`src/rtl/mrv32_lsu_sb_if.sv`:
```
// Port B memory bus between the load/store unit (master) and RAM (slave).
interface mrv32_lsu_sb_if #(
    parameter int ADDR_WIDTH = 16
);
    // Handshake: a request transfers on any cycle where b_valid && b_ready.
    // While b_valid=1 && !b_ready the master holds b_addr/b_wdata/b_wstrb
    // stable. b_wstrb==0 marks a read; its word returns on b_rdata with
    // b_rvalid at least one cycle after the accepting cycle.
    logic                  b_valid;
    logic                  b_ready;
    logic [ADDR_WIDTH-1:0] b_addr;
    logic [31:0]           b_wdata;
    logic [3:0]            b_wstrb;
    logic [31:0]           b_rdata;
    logic                  b_rvalid;

    modport master (
        output b_valid, b_addr, b_wdata, b_wstrb,
        input  b_ready, b_rdata, b_rvalid
    );

    modport slave (
        input  b_valid, b_addr, b_wdata, b_wstrb,
        output b_ready, b_rdata, b_rvalid
    );
endinterface

```
`src/rtl/mrv32_lsu_sb.sv`:
```
// MRV32 MEM-stage load/store unit with a posted store buffer, Port B
// backpressure and precise misaligned/access fault reporting.
module mrv32_lsu_sb #(
    parameter int          ADDR_WIDTH = 16,
    parameter logic [31:0] RAM_BASE   = 32'h0000_0000,
    parameter int          RAM_BYTES  = 65536,
    parameter int          SB_DEPTH   = 4
) (
    input  logic        clk,
    input  logic        rst,
    input  logic        mem_valid,
    input  logic        mem_ren,
    input  logic        mem_wen,
    input  logic [3:0]  mem_wstrb,
    input  logic [2:0]  load_funct3,
    input  logic [31:0] eff_addr,
    input  logic [31:0] store_data,
    output logic        lsu_done,
    output logic [31:0] load_data,
    output logic        lsu_fault,
    output logic [3:0]  fault_cause,
    output logic [31:0] fault_addr,
    output logic        sb_empty,
    output logic [1:0]  dbg_state,
    mrv32_lsu_sb_if.master bus
);
    localparam logic [3:0]  WSTRB_NONE = 4'b0000;
    localparam logic [3:0]  WSTRB_B    = 4'b0001;
    localparam logic [3:0]  WSTRB_H    = 4'b0011;
    localparam logic [3:0]  WSTRB_W    = 4'b1111;
    localparam logic [2:0]  F3_LB      = 3'b000;
    localparam logic [2:0]  F3_LH      = 3'b001;
    localparam logic [2:0]  F3_LW      = 3'b010;
    localparam logic [2:0]  F3_LBU     = 3'b100;
    localparam logic [2:0]  F3_LHU     = 3'b101;
    localparam int          CW         = $clog2(SB_DEPTH);
    localparam logic [32:0] RAM_LIMIT  = 33'(RAM_BYTES);

    typedef enum logic [1:0] {
        IDLE    = 2'd0,
        EXEC    = 2'd1,
        LD_REQ  = 2'd2,
        LD_WAIT = 2'd3
    } state_t;

    state_t state, state_nxt;

    // Store buffer: circular FIFO of {b_addr, wdata, wstrb}.
    logic [ADDR_WIDTH-1:0] sb_addr [SB_DEPTH];
    logic [31:0]           sb_data [SB_DEPTH];
    logic [3:0]            sb_strb [SB_DEPTH];
    logic [CW-1:0]         wr_ptr, rd_ptr;
    logic [CW:0]           count;

    // Latched load context for LD_REQ/LD_WAIT.
    logic [ADDR_WIDTH-1:0] ld_addr;
    logic [1:0]            ld_off;
    logic [2:0]            ld_f3;

    logic                  hit, illegal, misal, fault;
    logic [3:0]            cause;
    logic [31:0]           st_wdata;
    logic [3:0]            st_wstrb;
    logic [ADDR_WIDTH-1:0] req_baddr;
    logic [32:0]           rel_addr;
    logic                  drain, pop, push;
    logic                  done_d, fault_d, zero_ld, ld_start, ld_finish;
    logic [3:0]            cause_d;
    logic [31:0]           ld_shift, ld_result;

    assign sb_empty  = (count == '0);
    assign dbg_state = state;
    // Low bits of (eff_addr - RAM_BASE) depend only on the low bits.
    assign req_baddr = eff_addr[ADDR_WIDTH-1:0] - RAM_BASE[ADDR_WIDTH-1:0];
    assign rel_addr  = {1'b0, eff_addr} - {1'b0, RAM_BASE};

    // Request decode: legality, alignment, window hit and store lane formatting.
    always_comb begin
        hit      = ({1'b0, eff_addr} >= {1'b0, RAM_BASE}) && (rel_addr < RAM_LIMIT);
        illegal  = (mem_ren == mem_wen);
        misal    = 1'b0;
        st_wdata = store_data;
        st_wstrb = WSTRB_W;
        if (mem_ren) begin
            case (load_funct3)
                F3_LB, F3_LBU: misal = 1'b0;
                F3_LH, F3_LHU: misal = eff_addr[0];
                F3_LW:         misal = |eff_addr[1:0];
                default:       illegal = 1'b1;
            endcase
        end
        if (mem_wen) begin
            case (mem_wstrb)
                WSTRB_B: begin
                    st_wdata = 32'(store_data[7:0]) << {eff_addr[1:0], 3'b000};
                    st_wstrb = WSTRB_B << eff_addr[1:0];
                end
                WSTRB_H: begin
                    misal    = eff_addr[0];
                    st_wdata = eff_addr[1] ? {store_data[15:0], 16'h0000}
                                           : {16'h0000, store_data[15:0]};
                    st_wstrb = eff_addr[1] ? 4'b1100 : 4'b0011;
                end
                WSTRB_W: misal = |eff_addr[1:0];
                default: illegal = 1'b1;
            endcase
        end
        // Misaligned takes priority over an out-of-window access.
        fault = !illegal && (misal || !hit);
        cause = misal ? (mem_ren ? 4'd4 : 4'd6) : (mem_ren ? 4'd5 : 4'd7);
    end

    // Drain the buffer head whenever no load owns Port B.
    assign drain = (count != '0) && (state != LD_REQ) && (state != LD_WAIT);
    assign pop   = drain && bus.b_ready;

    // Next state and per-cycle control; the full check uses count's MSB since depth is a power of two.
    always_comb begin
        state_nxt = state;
        push      = 1'b0;
        done_d    = 1'b0;
        fault_d   = 1'b0;
        cause_d   = 4'd0;
        zero_ld   = 1'b0;
        ld_start  = 1'b0;
        ld_finish = 1'b0;
        case (state)
            IDLE: begin
                // lsu_done high means the requester has not yet dropped the finished request.
                if (mem_valid && !lsu_done) state_nxt = EXEC;
            end
            EXEC: begin
                if (illegal || fault) begin
                    done_d    = 1'b1;
                    fault_d   = fault;
                    cause_d   = fault ? cause : 4'd0;
                    zero_ld   = illegal || mem_ren;
                    state_nxt = IDLE;
                end else if (mem_wen) begin
                    if (!count[CW] || pop) begin
                        push      = 1'b1;
                        done_d    = 1'b1;
                        state_nxt = IDLE;
                    end
                end else if (count == '0) begin
                    ld_start  = 1'b1;
                    state_nxt = LD_REQ;
                end
            end
            LD_REQ: begin
                if (bus.b_ready) state_nxt = LD_WAIT;
            end
            LD_WAIT: begin
                if (bus.b_rvalid) begin
                    ld_finish = 1'b1;
                    done_d    = 1'b1;
                    state_nxt = IDLE;
                end
            end
            default: state_nxt = IDLE;
        endcase
    end

    // Port B mux: buffered store head or the pending load read.
    always_comb begin
        bus.b_valid = 1'b0;
        bus.b_addr  = ld_addr;
        bus.b_wdata = 32'h0;
        bus.b_wstrb = WSTRB_NONE;
        if (drain) begin
            bus.b_valid = 1'b1;
            bus.b_addr  = sb_addr[rd_ptr];
            bus.b_wdata = sb_data[rd_ptr];
            bus.b_wstrb = sb_strb[rd_ptr];
        end else if (state == LD_REQ) begin
            bus.b_valid = 1'b1;
        end
    end

    // Load extraction: select lane at the latched offset, then extend per funct3.
    always_comb begin
        ld_shift = bus.b_rdata >> {ld_off, 3'b000};
        case (ld_f3)
            F3_LB:   ld_result = {{24{ld_shift[7]}}, ld_shift[7:0]};
            F3_LBU:  ld_result = {24'h0, ld_shift[7:0]};
            F3_LH:   ld_result = {{16{ld_shift[15]}}, ld_shift[15:0]};
            F3_LHU:  ld_result = {16'h0, ld_shift[15:0]};
            default: ld_result = ld_shift;
        endcase
    end

    // FSM state register.
    always_ff @(posedge clk or posedge rst) begin
        if (rst) state <= IDLE;
        else     state <= state_nxt;
    end

    // Buffer pointers and occupancy; push+pop leaves count unchanged.
    always_ff @(posedge clk or posedge rst) begin
        if (rst) begin
            wr_ptr <= '0;
            rd_ptr <= '0;
            count  <= '0;
        end else begin
            if (push) wr_ptr <= wr_ptr + 1'b1;
            if (pop)  rd_ptr <= rd_ptr + 1'b1;
            if (push && !pop)      count <= count + 1'b1;
            else if (pop && !push) count <= count - 1'b1;
        end
    end

    // Buffer storage; contents are meaningless until pushed so no reset.
    always_ff @(posedge clk) begin
        if (push) begin
            sb_addr[wr_ptr] <= req_baddr;
            sb_data[wr_ptr] <= st_wdata;
            sb_strb[wr_ptr] <= st_wstrb;
        end
    end

    // Load context captured when the read is launched.
    always_ff @(posedge clk or posedge rst) begin
        if (rst) begin
            ld_addr <= '0;
            ld_off  <= 2'd0;
            ld_f3   <= 3'd0;
        end else if (ld_start) begin
            ld_addr <= req_baddr;
            ld_off  <= eff_addr[1:0];
            ld_f3   <= load_funct3;
        end
    end

    // Registered completion, fault reporting and load result.
    always_ff @(posedge clk or posedge rst) begin
        if (rst) begin
            lsu_done    <= 1'b0;
            lsu_fault   <= 1'b0;
            fault_cause <= 4'd0;
            fault_addr  <= 32'h0;
            load_data   <= 32'h0;
        end else begin
            lsu_done    <= done_d;
            lsu_fault   <= fault_d;
            fault_cause <= cause_d;
            fault_addr  <= fault_d ? eff_addr : 32'h0;
            if (ld_finish)    load_data <= ld_result;
            else if (zero_ld) load_data <= 32'h0;
        end
    end
endmodule

```
`src/flat_wrapper.sv`:
```
// flat-port wrapper written by rule: the top's interface ports become plain ports
module mrv32_lsu_sb_flat 
#(
    parameter int          ADDR_WIDTH = 16,
    parameter logic [31:0] RAM_BASE   = 32'h0000_0000,
    parameter int          RAM_BYTES  = 65536,
    parameter int          SB_DEPTH   = 4
)
  (clk, rst, mem_valid, mem_ren, mem_wen, mem_wstrb, load_funct3, eff_addr, store_data, lsu_done, load_data, lsu_fault, fault_cause, fault_addr, sb_empty, dbg_state, bus_b_valid, bus_b_addr, bus_b_wdata, bus_b_wstrb, bus_b_ready, bus_b_rdata, bus_b_rvalid);
  mrv32_lsu_sb_if #(.ADDR_WIDTH(ADDR_WIDTH)) bus_i ();
  input  logic clk;
  input  logic rst;
  input  logic mem_valid;
  input  logic mem_ren;
  input  logic mem_wen;
  input  logic [3:0] mem_wstrb;
  input  logic [2:0] load_funct3;
  input  logic [31:0] eff_addr;
  input  logic [31:0] store_data;
  output logic lsu_done;
  output logic [31:0] load_data;
  output logic lsu_fault;
  output logic [3:0] fault_cause;
  output logic [31:0] fault_addr;
  output logic sb_empty;
  output logic [1:0] dbg_state;
  output wire logic [$bits(bus_i.b_valid)-1:0] bus_b_valid;
  output wire logic [$bits(bus_i.b_addr)-1:0] bus_b_addr;
  output wire logic [$bits(bus_i.b_wdata)-1:0] bus_b_wdata;
  output wire logic [$bits(bus_i.b_wstrb)-1:0] bus_b_wstrb;
  input wire logic [$bits(bus_i.b_ready)-1:0] bus_b_ready;
  input wire logic [$bits(bus_i.b_rdata)-1:0] bus_b_rdata;
  input wire logic [$bits(bus_i.b_rvalid)-1:0] bus_b_rvalid;
  assign bus_b_valid = bus_i.b_valid;
  assign bus_b_addr = bus_i.b_addr;
  assign bus_b_wdata = bus_i.b_wdata;
  assign bus_b_wstrb = bus_i.b_wstrb;
  assign bus_i.b_ready = bus_b_ready;
  assign bus_i.b_rdata = bus_b_rdata;
  assign bus_i.b_rvalid = bus_b_rvalid;
  mrv32_lsu_sb #(.ADDR_WIDTH(ADDR_WIDTH), .RAM_BASE(RAM_BASE), .RAM_BYTES(RAM_BYTES), .SB_DEPTH(SB_DEPTH)) u_core (.clk(clk), .rst(rst), .mem_valid(mem_valid), .mem_ren(mem_ren), .mem_wen(mem_wen), .mem_wstrb(mem_wstrb), .load_funct3(load_funct3), .eff_addr(eff_addr), .store_data(store_data), .lsu_done(lsu_done), .load_data(load_data), .lsu_fault(lsu_fault), .fault_cause(fault_cause), .fault_addr(fault_addr), .sb_empty(sb_empty), .dbg_state(dbg_state), .bus(bus_i));
endmodule
```
`config.mk`:
```
export PLATFORM = ihp-sg13g2
export DESIGN_NAME = mrv32_lsu_sb_flat
export DESIGN_NICKNAME = d
export VERILOG_FILES = /design/src/rtl/mrv32_lsu_sb_if.sv /design/src/rtl/mrv32_lsu_sb.sv /design/src/flat_wrapper.sv
export SDC_FILE = /design/constraint.sdc
export NUM_CORES = 1
export LEC_CHECK = 0
export ABC_AREA = 1
export BUFFER_PORTS_ARGS = -buffer_cell sg13g2_buf_2
export CORE_MARGIN = 24
export CORE_UTILIZATION = 57
export CTS_CLUSTER_DIAMETER = 100
export DETAILED_ROUTE_END_ITERATION = 6
export GPL_TIMING_DRIVEN = 0
export PLACE_DENSITY = 0.82
export SLEW_MARGIN = 30
export SYNTH_ARGS = -nofsm -noshare
export SYNTH_HDL_FRONTEND = slang
export SYNTH_SLANG_ARGS = --single-unit
```
`constraint.sdc`:
```
create_clock -name clk -period 2.61 [get_ports clk]
set_input_delay 0.261 -clock clk [delete_from_list [all_inputs] [get_ports clk]]
set_output_delay 0.261 -clock clk [all_outputs]
set_load 0.05 [all_outputs]
```
==> results of run 1 <==
-- area by class of cell --
cell class                      count  area, um2
Buffer                            124       1350
Tie cell                          209       1520
Sequential cell                   304      14900
Clock buffer                       49       2030
Fill cell                        2049      12400
Timing Repair Buffer              366       3090
Multi-Input combinational cell   1121       9800
Inverter                          149        811
-- sequential cells by signal, summed over array words and instances (netlist names) --
register / flops
u_core.lsu_done: 1
u_core.ld_off: 1
u_core.ld_f3: 3
u_core.sb_data: 128
u_core.rd_ptr: 2
u_core.dbg_state: 2
u_core.wr_ptr: 2
u_core.count: 3
u_core.load_data: 32
u_core.sb_addr: 64
u_core.sb_strb: 16
u_core.fault_cause: 3
u_core.ld_addr: 15
u_core.fault_addr: 32
-- critical path, cell delays in order (launching register included) --
cell      delay, ns
dfrbpq_1       0.21
nor3_1         0.10
nor2_2         0.08
nand2_2        0.14
a21oi_1        0.14
nand2_1        0.11
nor3_2         0.17
buf_8          0.12
buf_1          0.15
nand3_1        0.11
buf_4          0.13
buf_16         0.08
buf_1          0.26
buf_8          0.16
buf_1          0.20
o21ai_1        0.14
-- Yosys cell counts, drive strengths merged, types with 9 or more instances --
library cell and number:
nand3 49, nand2b 83, dfrbpq 304, nor2b 19, nor2 63, nor3 9, a22oi 25, buf 124
mux2 16, inv 149, a21o 9, nand2 308, a21oi 119, o21ai 404
-- metrics by stage --
step | area, um2 | hold WS, ns | worst slack [ns]
after floorplan | 28400 | 0.265 | 0.486
after global placement | 30500 | 0.275 | -0.218
after detailed placement | 31400 | 0.279 | -0.0213
after CTS | 33500 | 0.0784 | 0.151
after global routing | 33500 | 0.0813 | 0.0110
final | 33500 | 0.105 | 0.161
-- where the power goes --
group	total [mW]	internal [mW]	switching, mW
logic	3.74	1.02	2.72
registers	6.45	6.43	0.0272
clock network	3.83	2.47	1.36
-- cells by family after synthesis --
| family | Yosys count |
|---|---|
| AOI/OAI and AO/OA | 557 |
| xor gates and xnor gates | 6 |
| buffers and inverters | 273 |
| DFF | 304 |
| muxes | 16 |
| other | 2 |
| and+or+nand+nor | 542 |
-- per-layer routing --
layer	vias up	share of wire, %	wire length (um)
Metal2	6608	50	35300
Metal4	12	5.9	4150
Metal3	566	44	31400
Metal5	-	0.11	79
Metal1	6894	-	-
-- worst paths after layout --
path,end,start,slack (ns)
worst max-delay path,u_core.sb_data[2][5]$_DFFE_PP_,u_core.count[2]$_DFFE_PP0P_,0.16
worst min-delay path,u_core.fault_cause[1]$_DFF_PP0_,mem_ren,0.10
worst max register to register,u_core.sb_data[2][5]$_DFFE_PP_,u_core.count[2]$_DFFE_PP0P_,0.16
worst min register to register,u_core.sb_data[2][2]$_DFFE_PP_,u_core.sb_data[2][2]$_DFFE_PP_,0.29
max in group asynchronous,u_core.load_data[26]$_DFFE_PP0P_,rst,1.47
min in group asynchronous,u_core.ld_addr[14]$_DFFE_PP0P_,rst,0.48
-- repair_timing --
item | CTS | global route
hold endpoints to repair | 0 | 0
setup endpoints to repair | 0 | 13
gates resized for setup | 0 | 4
==> results.md, run 1 <==
- Proportion of synthesized area in mux cells: around 1.1%
- IR Drop Worst-Case VDD: 7.26 mV
- First-pass GRT wire length: about 100000 um
- 1st-iter DRT viols: just over 1k
- Unrepaired setup endpoints after global routing: no
- Placed Cells: roughly 2.3k
- Clock Latency Late Sink: around 0.31 ns
- Clock Sinks: between 300 and 400
- Status: complete, no violations
- Routed vias: 14.1k
- Leading area contributor after synthesis: dfrbpq_1
- Seq cells post-synth: between 300 and 400
- Largest family of logic cells by synthesized area: compound AO/OA/AOI/OAI gates
- Number of iterations in the first detailed-routing pass: 5
- Synth area leaders: dfrbpq_1 (55%), o21ai_1 (14%), nand2_1 (8.3%)
- CTS max path bufs: 3
- Most frequent cells in the layout: o21ai_1 (404), nand2_1 (306), dfrbpq_1 (304)
- Final core utilization: 72.9%
- Final Max Tran Viols: 0
- Fin nets: roughly 2.4k
- Reg clk slew, reported paths: 0.03 ns
- Yosys warns: 1
- Grt ovf: 0
- Max-fanout violation count: 0
- Worst hold path depth: 2
- DR WL/cell: ~31 um
- Crit start category: register
- Worst endpoint required time: between 2 and 3 ns
- Setup crit end kind: register
- Vias in the first global route: around 14k
- Setup Viol. Count Final: 0
- Synth top area share: a little under three fifths
- CTS Buf Count: between 40 and 50
- Xor/xnor share of the synthesized area: less than 1%
- Fmax: between 0.4 and 0.5 GHz
- Min Tclk post-route: roughly 2.4 ns
- Post-route clock period utilization: a little over nine tenths
- Diode count: 0
- Worst slew margin: ~73%
- Leakage: 996 nW
- Commonest non-fill, non-tap cell in the layout: o21ai_1
- Pin count of the biggest net entering global routing: 9
- Die H: ~270 um
- Taps Inserted: 0
- Crit path max fanout: 8
- CTS H-tree depth: 3
- RD Place Congestion: 0.558
- I/O pin cnt: around 240
- Die Span X: between 200 and 300 um
- Hold buffers post-CTS: 0
- Core Region: roughly 46000 um2
- Root buffer cell: buf_8
- Num rows: between 50 and 60
- Initial Util: between 50% and 60%
- Cells after Synth: around 1.7k
- Register-to-Register Path Depth: 15
- Fin Clk Skew: 0.00962 ns
- Non-Filler Instances: 2322
- IO Port Bufs: about 230
- Post-Route WL: between 70000 and 80000 um
- Tot Pwr: between 10 and 15 mW
- Post-synthesis compound-gate area fraction: approximately a fifth
- DRC Markers: 0
- Final hold viol count: 0
- Kind of critical path: register to register
- Syn avg cell area: about 16 um2
- Share of layout cells above drive strength 1: 14.8%
- Simple-Gate Fraction of Synth Area: 16.0%
- Maximum Capacitance Violations: 0
- Initial antenna violation count: 0
- Primary FF master, synth: dfrbpq_1
- HP Class: input port to register
- Setup TNS: 0 ns
- Setup Buffers After CTS: 0
- Slew @ Worst Pin: between 0.6 and 0.7 ns
- Sequential area share after synthesis: 55.4%
- Mapped cell area: approximately 27000 um2
- Grt Metal3 use: between 20% and 30%
- Synth unique cells: 31
- Overall Global Routing Usage: 13.0%
- Die footprint: roughly 70000 um2
- CTS tree: built
- Metal2 Resource Use GR: about a third
- Gr busiest metal: Metal2
- Metal4 Track Usage GR: less than 1%
- DR vias/cell: 6.06
- Power density over cell area: around 420 nW/um2
- Synthesis-to-finish area growth: 24.6%
- WP data arrival: 2.61 ns
- ANT nets after route: 0
- HPWL after detailed placement: about 56000 um
(Power assumes the default switching activity.)
==> inputs of run 2 (changes only) <==
--- a/config.mk
+++ b/config.mk
@@ -15,2 +15,3 @@
 export PLACE_DENSITY = 0.82
+export SETUP_SLACK_MARGIN = 0.3
 export SLEW_MARGIN = 30
@@ -19 +20,2 @@
 export SYNTH_SLANG_ARGS = --single-unit
+export TNS_END_PERCENT = 50
==> constraint.sdc (replaced) <==
create_clock -name clk -period 2.61 [get_ports clk]
set_input_delay 0.522 -clock clk [delete_from_list [all_inputs] [get_ports clk]]
set_output_delay 0.522 -clock clk [all_outputs]
set_load 0.05 [all_outputs]
==> run 2 against run 1 <==
Net effect:
- global-route usage grew 0.21 points
- sequential share of layout area shrank 0.65 points
- via count grew 2.0%
- sequential power is essentially flat
- clock skew grew 0.00081 ns
- combinational power grew 9.4%
- fmax grew 8.9%
- setup slack gained 0.20 ns
- cell count grew 0.17%
- die area is the same
- routed wire length grew 2.7%
- largest power group unchanged
==> results.md, run 2 (synthesized netlist as in run 1, its figures left out) <==
- Clock power share: 26.7%
- CTS H-tree depth: 3
- Maximum Capacitance Violations: 0
- Core Region: approximately 46000 um2
- Post-Route WL: ~73000 um
- Initial antenna violation count: 0
- Die H: around 270 um
- Crit start category: register
- Most frequent cells in the layout: o21ai_1 (404), nand2_1 (305), dfrbpq_1 (304)
- HPWL after detailed placement: roughly 57000 um
- Non-Filler Instances: about 2.3k
- Setup Viol. Count Final: 0
- Clock Sinks: 304
- Clock Latency Late Sink: 0.31 ns
- 1st-iter DRT viols: approximately 1.0k
- Num rows: 56
- WP buf/inv: 8
- Fin Clk Skew: between 0.01 and 0.015 ns
- CTS tree: built
- Cell Int Power: 10.2 mW
- Setup TNS: 0 ns
- Slew @ Worst Pin: 0.720 ns
- Leakage: between 900 and 1000 nW
- DR WL/cell: around 31 um
- Die footprint: 70300 um2
- Hold_ws: roughly 0.29 ns
- RD Place Congestion: around 0.55
- DP Worst Slack: -0.277 ns
- ANT nets after route: 0
- IO Port Bufs: about 230
- Final hold viol count: 0
- Top Registers: u_core.sb_data x128, u_core.sb_addr x64
- Post-route clock period utilization: 86.1%
- Root buffer cell: buf_8
- Slowest stage delay, CP: approximately 0.17 ns
- Worst slew margin: 71.3%
- Max reg flops: about 130
- Pin count of the biggest net entering global routing: 9
- Synthesis-to-finish area growth: 26.5%
- Crit path max fanout: 8
- Final core utilization: around 74%
- Share of layout cells above drive strength 1: 17.3%
- Die Span X: between 200 and 300 um
- First-pass GRT wire length: 106000 um
- Reg clk slew, reported paths: about 0.03 ns
- Final setup margin: between 0.3 and 0.4 ns
- Reg power frac: between 40% and 50%
- Kind of critical path: register to primary output
- Uppermost layer routed: Metal5
- CP dominant cell by count: buf_4
- Grt ovf: 0
- Worst endpoint required time: around 2.1 ns
- DRC Markers: 0
- Psw: 4.17 mW
- Vias in the first global route: around 14k
- Power density over cell area: ~420 nW/um2
- Commonest non-fill, non-tap cell in the layout: o21ai_1
- Initial Util: ~58%
- HP Class: register to register
- Metal3 WL: 31900 um
- Min Tclk post-route: between 2 and 2.5 ns
- Fin nets: 2436
- Max-fanout violation count: 0
- I/O pin cnt: roughly 240
- Unrepaired setup endpoints after global routing: yes
- Placed Cells: 2274
- Number of iterations in the first detailed-routing pass: 5
- CTS Buf Count: 47
- CTS max path bufs: 3
- IR Drop Worst-Case VDD: around 9.9 mV
- Setup crit end kind: primary output
- DR vias/cell: a little over 6
- Diode count: 0
- Hold buffers post-CTS: 0
- Taps Inserted: 0
- Logic pwr share: between 20% and 30%
- Delay-heaviest family, CP: buffers and inverters
- Metal2 WL: 35100 um
- Status: complete, no violations
- Metal4 wire length: roughly 5600 um
- Final Max Tran Viols: 0
- Fmax: between 0.4 and 0.5 GHz
- Largest reg by FF count: u_core.sb_data
- WP data arrival: between 1.5 and 2 ns
- Slowest cell on the critical path: dfrbpq_1
- Routed vias: approximately 14k
- Overall Global Routing Usage: between 10% and 20%
- Worst path cell trace: buf_1 -> buf_4 -> inv_1 -> buf_4 -> buf_8 -> buf_2 -> buf_4 -> o21ai_1 -> o21ai_1 -> mux2_1 -> buf_2
- Sw Ratio: 29.0%
[run 2: cell types whose count changed in the layout (fill, tap and decap cells not counted), moves of 6 or more]
cell / before / now
a21oi_1: 119 / 108
buf_2: 255 / 261
a21oi_2: 0 / 11
buf_4: 18 / 46
buf_1: 202 / 161
buf_8: 22 / 33
[run 2: timing repair]
action                                  4_1_cts  5_1_grt
hold endpoints to repair                      0        0
setup buffers                                 2        1
endpoints found under the setup margin      135      154
resized for setup                            63       49
pin swaps                                     2        5
[run 2: cell type report]
type	instances	area (um2)
Clock buffer	49	2030
Multi-Input combinational cell	1121	9870
Buffer	124	1370
Inverter	149	813
Fill cell	2021	11900
Tie cell	209	1520
Timing Repair Buffer	370	3490
Sequential cell	304	14900
[run 2: stage by stage]
step / cell area, um2 / power [mW]
final: 34000 / 14.4
after global routing: 34000 / 14.8
after CTS: 33700 / 14.2
after detailed placement: 31500 / 10.2
after global placement: 30500 / 9.94
after floorplan: 28400 / 8.81
[run 2: final timing paths]
path                                                 from                         endpoint  slack (ns)  cells after the start
min                        u_core.sb_data[1][2]$_DFFE_PP_   u_core.sb_data[1][2]$_DFFE_PP_        0.29                      2
min reg2reg                u_core.sb_data[1][2]$_DFFE_PP_   u_core.sb_data[1][2]$_DFFE_PP_        0.29                      2
max in group asynchronous                             rst    u_core.ld_addr[4]$_DFFE_PP0P_        1.11                      6
max                          u_core.rd_ptr[0]$_DFFE_PP0P_                   bus_b_addr[13]        0.36                     11
min in group asynchronous                             rst   u_core.ld_addr[13]$_DFFE_PP0P_        0.65                      3
max reg2reg                   u_core.count[0]$_DFFE_PP0P_  u_core.sb_data[3][10]$_DFFE_PP_        0.50                     14
[run 2: layer usage]
metal,up-vias,global-route usage [%]
Metal5,-,0.109
Metal3,749,20.7
Metal2,6718,32.3
Metal4,12,0.876
Metal1,6889,-
[run 2: power by group through the flow]
| stage | combinational, mW | sequential (mW) | clock (mW) |
|---|---|---|---|
| final | 4.09 | 6.45 | 3.84 |
| after global routing | 4.37 | 6.46 | 3.99 |
| after CTS | 3.91 | 6.45 | 3.82 |
| after detailed placement | 3.69 | 6.50 | 0 |
| after global placement | 3.43 | 6.50 | 0 |
| after floorplan | 2.22 | 6.59 | 0 |
[run 2: worst register-to-register path, delay by kind of cell, from the launching register on]
family	cells	stage delay, ns
buffers and inverters	6	0.84
AND/OR/NAND/NOR	6	0.62
AO/OA/AOI/OAI	2	0.27
flip-flops	1	0.22
==> inputs of run 3 (changes only) <==
--- a/constraint.sdc
+++ b/constraint.sdc
@@ -3,2 +3,2 @@
 set_output_delay 0.522 -clock clk [all_outputs]
-set_load 0.05 [all_outputs]
+set_load 0.01 [all_outputs]
==> run 3 against run 2 <==
Net effect:
- critical path depth increased by 6
- utilization decreased by 0.54 points
- combinational power decreased by 24%
- global-route usage about the same
- sequential share of layout area increased by 0.32 points
- routed wire length about the same
- register-to-register slack got worse by 0.02 ns
- first-iteration DRC count increased by 7.4%
- sequential power about the same
- flip-flop and latch count unchanged
- final area decreased by 0.73%
- critical endpoint is now u_core.sb_strb[3][2]$_DFFE_PP_
- largest power group unchanged
==> results.md, run 3 (synthesized netlist as in run 1, its figures left out) <==
- Synthesis-to-finish area growth: 25.6%
- Post-Route WL: between 70000 and 80000 um
- Grt ovf: 0
- ANT nets after route: 0
- Reg clk slew, reported paths: ~0.030 ns
- Metal2 Resource Use GR: between 30% and 40%
- Fmax: ~0.44 GHz
- Placed Cells: about 2.3k
- Top Registers: u_core.sb_data x128, u_core.sb_addr x64
- Setup Viol. Count Final: 0
- Metal4 Track Usage GR: less than 1%
- Maximum Capacitance Violations: 0
- Vias in the first global route: between 10k and 15k
- HP Class: register to register
- Post-route cell area: 33700 um2
- Tot Pwr: 13.4 mW
- Initial antenna violation count: 0
- CTS H-tree depth: 3
- Delay-heaviest family, CP: buffers and inverters
- Share of layout cells above drive strength 1: 16.9%
- Slowest stage delay, CP: 0.21 ns
- DRC Markers: 0
- Worst path cell trace: buf_2 -> nand2_1 -> inv_1 -> nand2_1 -> a21oi_1 -> nand2b_1 -> and2_1 -> buf_1 -> nor3_2 -> buf_1 -> nand3_1 -> buf_2 -> buf_4 -> buf_1 -> buf_4 -> buf_1 -> o21ai_1
- DP Worst Slack: -0.277 ns
- DR WL/cell: around 31 um
- Die Span X: ~270 um
- RD Place Congestion: between 0.5 and 0.6
- Die footprint: between 70000 and 80000 um2
- Worst endpoint required time: ~2.8 ns
- Commonest non-fill, non-tap cell in the layout: o21ai_1
- Slowest cell on the critical path: buf_1
- Max-fanout violation count: 0
- Overall Global Routing Usage: 13.1%
- WP buf/inv: 9
- Number of iterations in the first detailed-routing pass: 5
- Clock Latency Late Sink: between 0.3 and 0.4 ns
- CTS tree: built
- Non-Filler Instances: between 2k and 2.5k
- Gr busiest metal: Metal2
- Worst slew margin: between 70% and 80%
- Taps Inserted: 0
- Initial Util: between 50% and 60%
- Final Max Tran Viols: 0
- CP dominant cell by count: buf_1
- Routed vias: ~14k
- First-pass GRT wire length: about 110000 um
- 1st-iter DRT viols: 1108
- Final hold viol count: 0
- Clock Sinks: just over 300
- Pin count of the biggest net entering global routing: 9
- DR vias/cell: approximately 6.2
- Unrepaired setup endpoints after global routing: yes
- Diode count: 0
- Dpl cell area: 31500 um2
- Status: complete, no violations
- CTS max path bufs: 3
- Root buffer cell: buf_8
- WP data arrival: around 2.4 ns
- HPWL after detailed placement: between 50000 and 60000 um
- Kind of critical path: input port to register
- CTS Buf Count: 47
- IO Port Bufs: around 230
- IR Drop Worst-Case VDD: roughly 10 mV
- Setup crit end kind: register
- Power density over cell area: between 300 and 400 nW/um2
- Grt Metal3 use: between 20% and 30%
- Num rows: between 50 and 60
- Max reg flops: 128
- Largest reg by FF count: u_core.sb_data
- Hold buffers post-CTS: 0
- Core Region: between 40000 and 50000 um2
- Most frequent cells in the layout: o21ai_1 (404), nand2_1 (305), dfrbpq_1 (304)
- Post-route clock period utilization: 86.7%
- Leakage: around 980 nW
- Min Tclk post-route: ~2.3 ns
- Slew @ Worst Pin: between 0.7 and 0.8 ns
- I/O pin cnt: 236
- Fin nets: 2436
- Die H: around 270 um
- Crit start category: input port
- Fin Clk Skew: 0.0118 ns
- Final setup margin: between 0.3 and 0.4 ns
- Crit path max fanout: 8
==> run 3: cell count changes in the layout (fill, tap and decap cells not counted) <==
cell / change
buf_8: -8
buf_1: +4
a21oi_2: -5
buf_4: -18
buf_2: +22
a21oi_1: +5
==> run 3: per-stage QoR <==
stage          setup TNS, ns  hold slack, ns  utilization, %
2_1_floorplan              0           0.265               -
3_3_place_gp               0           0.275            66.4
3_5_place_dp          -16.55           0.279            68.5
4_1_cts                    0           0.286            73.1
5_1_grt                    0           0.296            73.4
6_report                   0           0.286            73.4
==> run 3: worst paths after layout <==
kind | depth (start not counted) | slack, ns | endpoint | startpoint
worst max-delay path | 17 | 0.35 | u_core.sb_strb[3][2]$_DFFE_PP_ | mem_wstrb[1]
worst min-delay path | 2 | 0.29 | u_core.sb_data[1][2]$_DFFE_PP_ | u_core.sb_data[1][2]$_DFFE_PP_
worst max register to register | 14 | 0.48 | u_core.sb_strb[3][2]$_DFFE_PP_ | u_core.count[0]$_DFFE_PP0P_
worst min register to register | 2 | 0.29 | u_core.sb_data[1][2]$_DFFE_PP_ | u_core.sb_data[1][2]$_DFFE_PP_
max in group asynchronous | 6 | 1.11 | u_core.ld_addr[4]$_DFFE_PP0P_ | rst
min in group asynchronous | 3 | 0.65 | u_core.ld_addr[9]$_DFFE_PP0P_ | rst
==> run 3: layer usage <==
metal / vias to the layer above / part of all wire [%] / wire length (um)
Metal1: 6892 / - / -
Metal3: 769 / 44 / 31900
Metal5: - / 0.38 / 273
Metal2: 6721 / 48 / 35200
Metal4: 16 / 7.4 / 5420
==> run 3: report_power, final <==
part | switching (mW) | internal, mW | total [mW]
clock | 1.37 | 2.47 | 3.84
combinational | 1.98 | 1.12 | 3.10
sequential | 0.0283 | 6.43 | 6.45
==> run 3: worst register-to-register path, stage delays in order (launching register included) <==
cell and delay [ns]:
dfrbpq_1 0.22, nor3_2 0.08, nor2_2 0.07, nand2_2 0.15
a21oi_1 0.12, nand2_1 0.10, nor3_2 0.17, buf_1 0.11
nand3_1 0.06, buf_2 0.13, buf_4 0.10, buf_1 0.18
buf_4 0.15, buf_1 0.21, o21ai_1 0.15
==> run 3: area by class of cell <==
class,count,area [um2]
Fill cell,2055,12200
Tie cell,209,1520
Timing Repair Buffer,370,3280
Clock buffer,49,2030
Inverter,149,813
Buffer,124,1360
Sequential cell,304,14900
Multi-Input combinational cell,1121,9840
==> run 3: timing repair <==
item | 4_1_cts | 5_1_grt
cloned | 0 | 0
setup endpoints to repair | 133 | 154
setup buffers | 2 | 1
resized for setup | 36 | 33
hold endpoints to repair | 0 | 0
pin swaps | 2 | 5
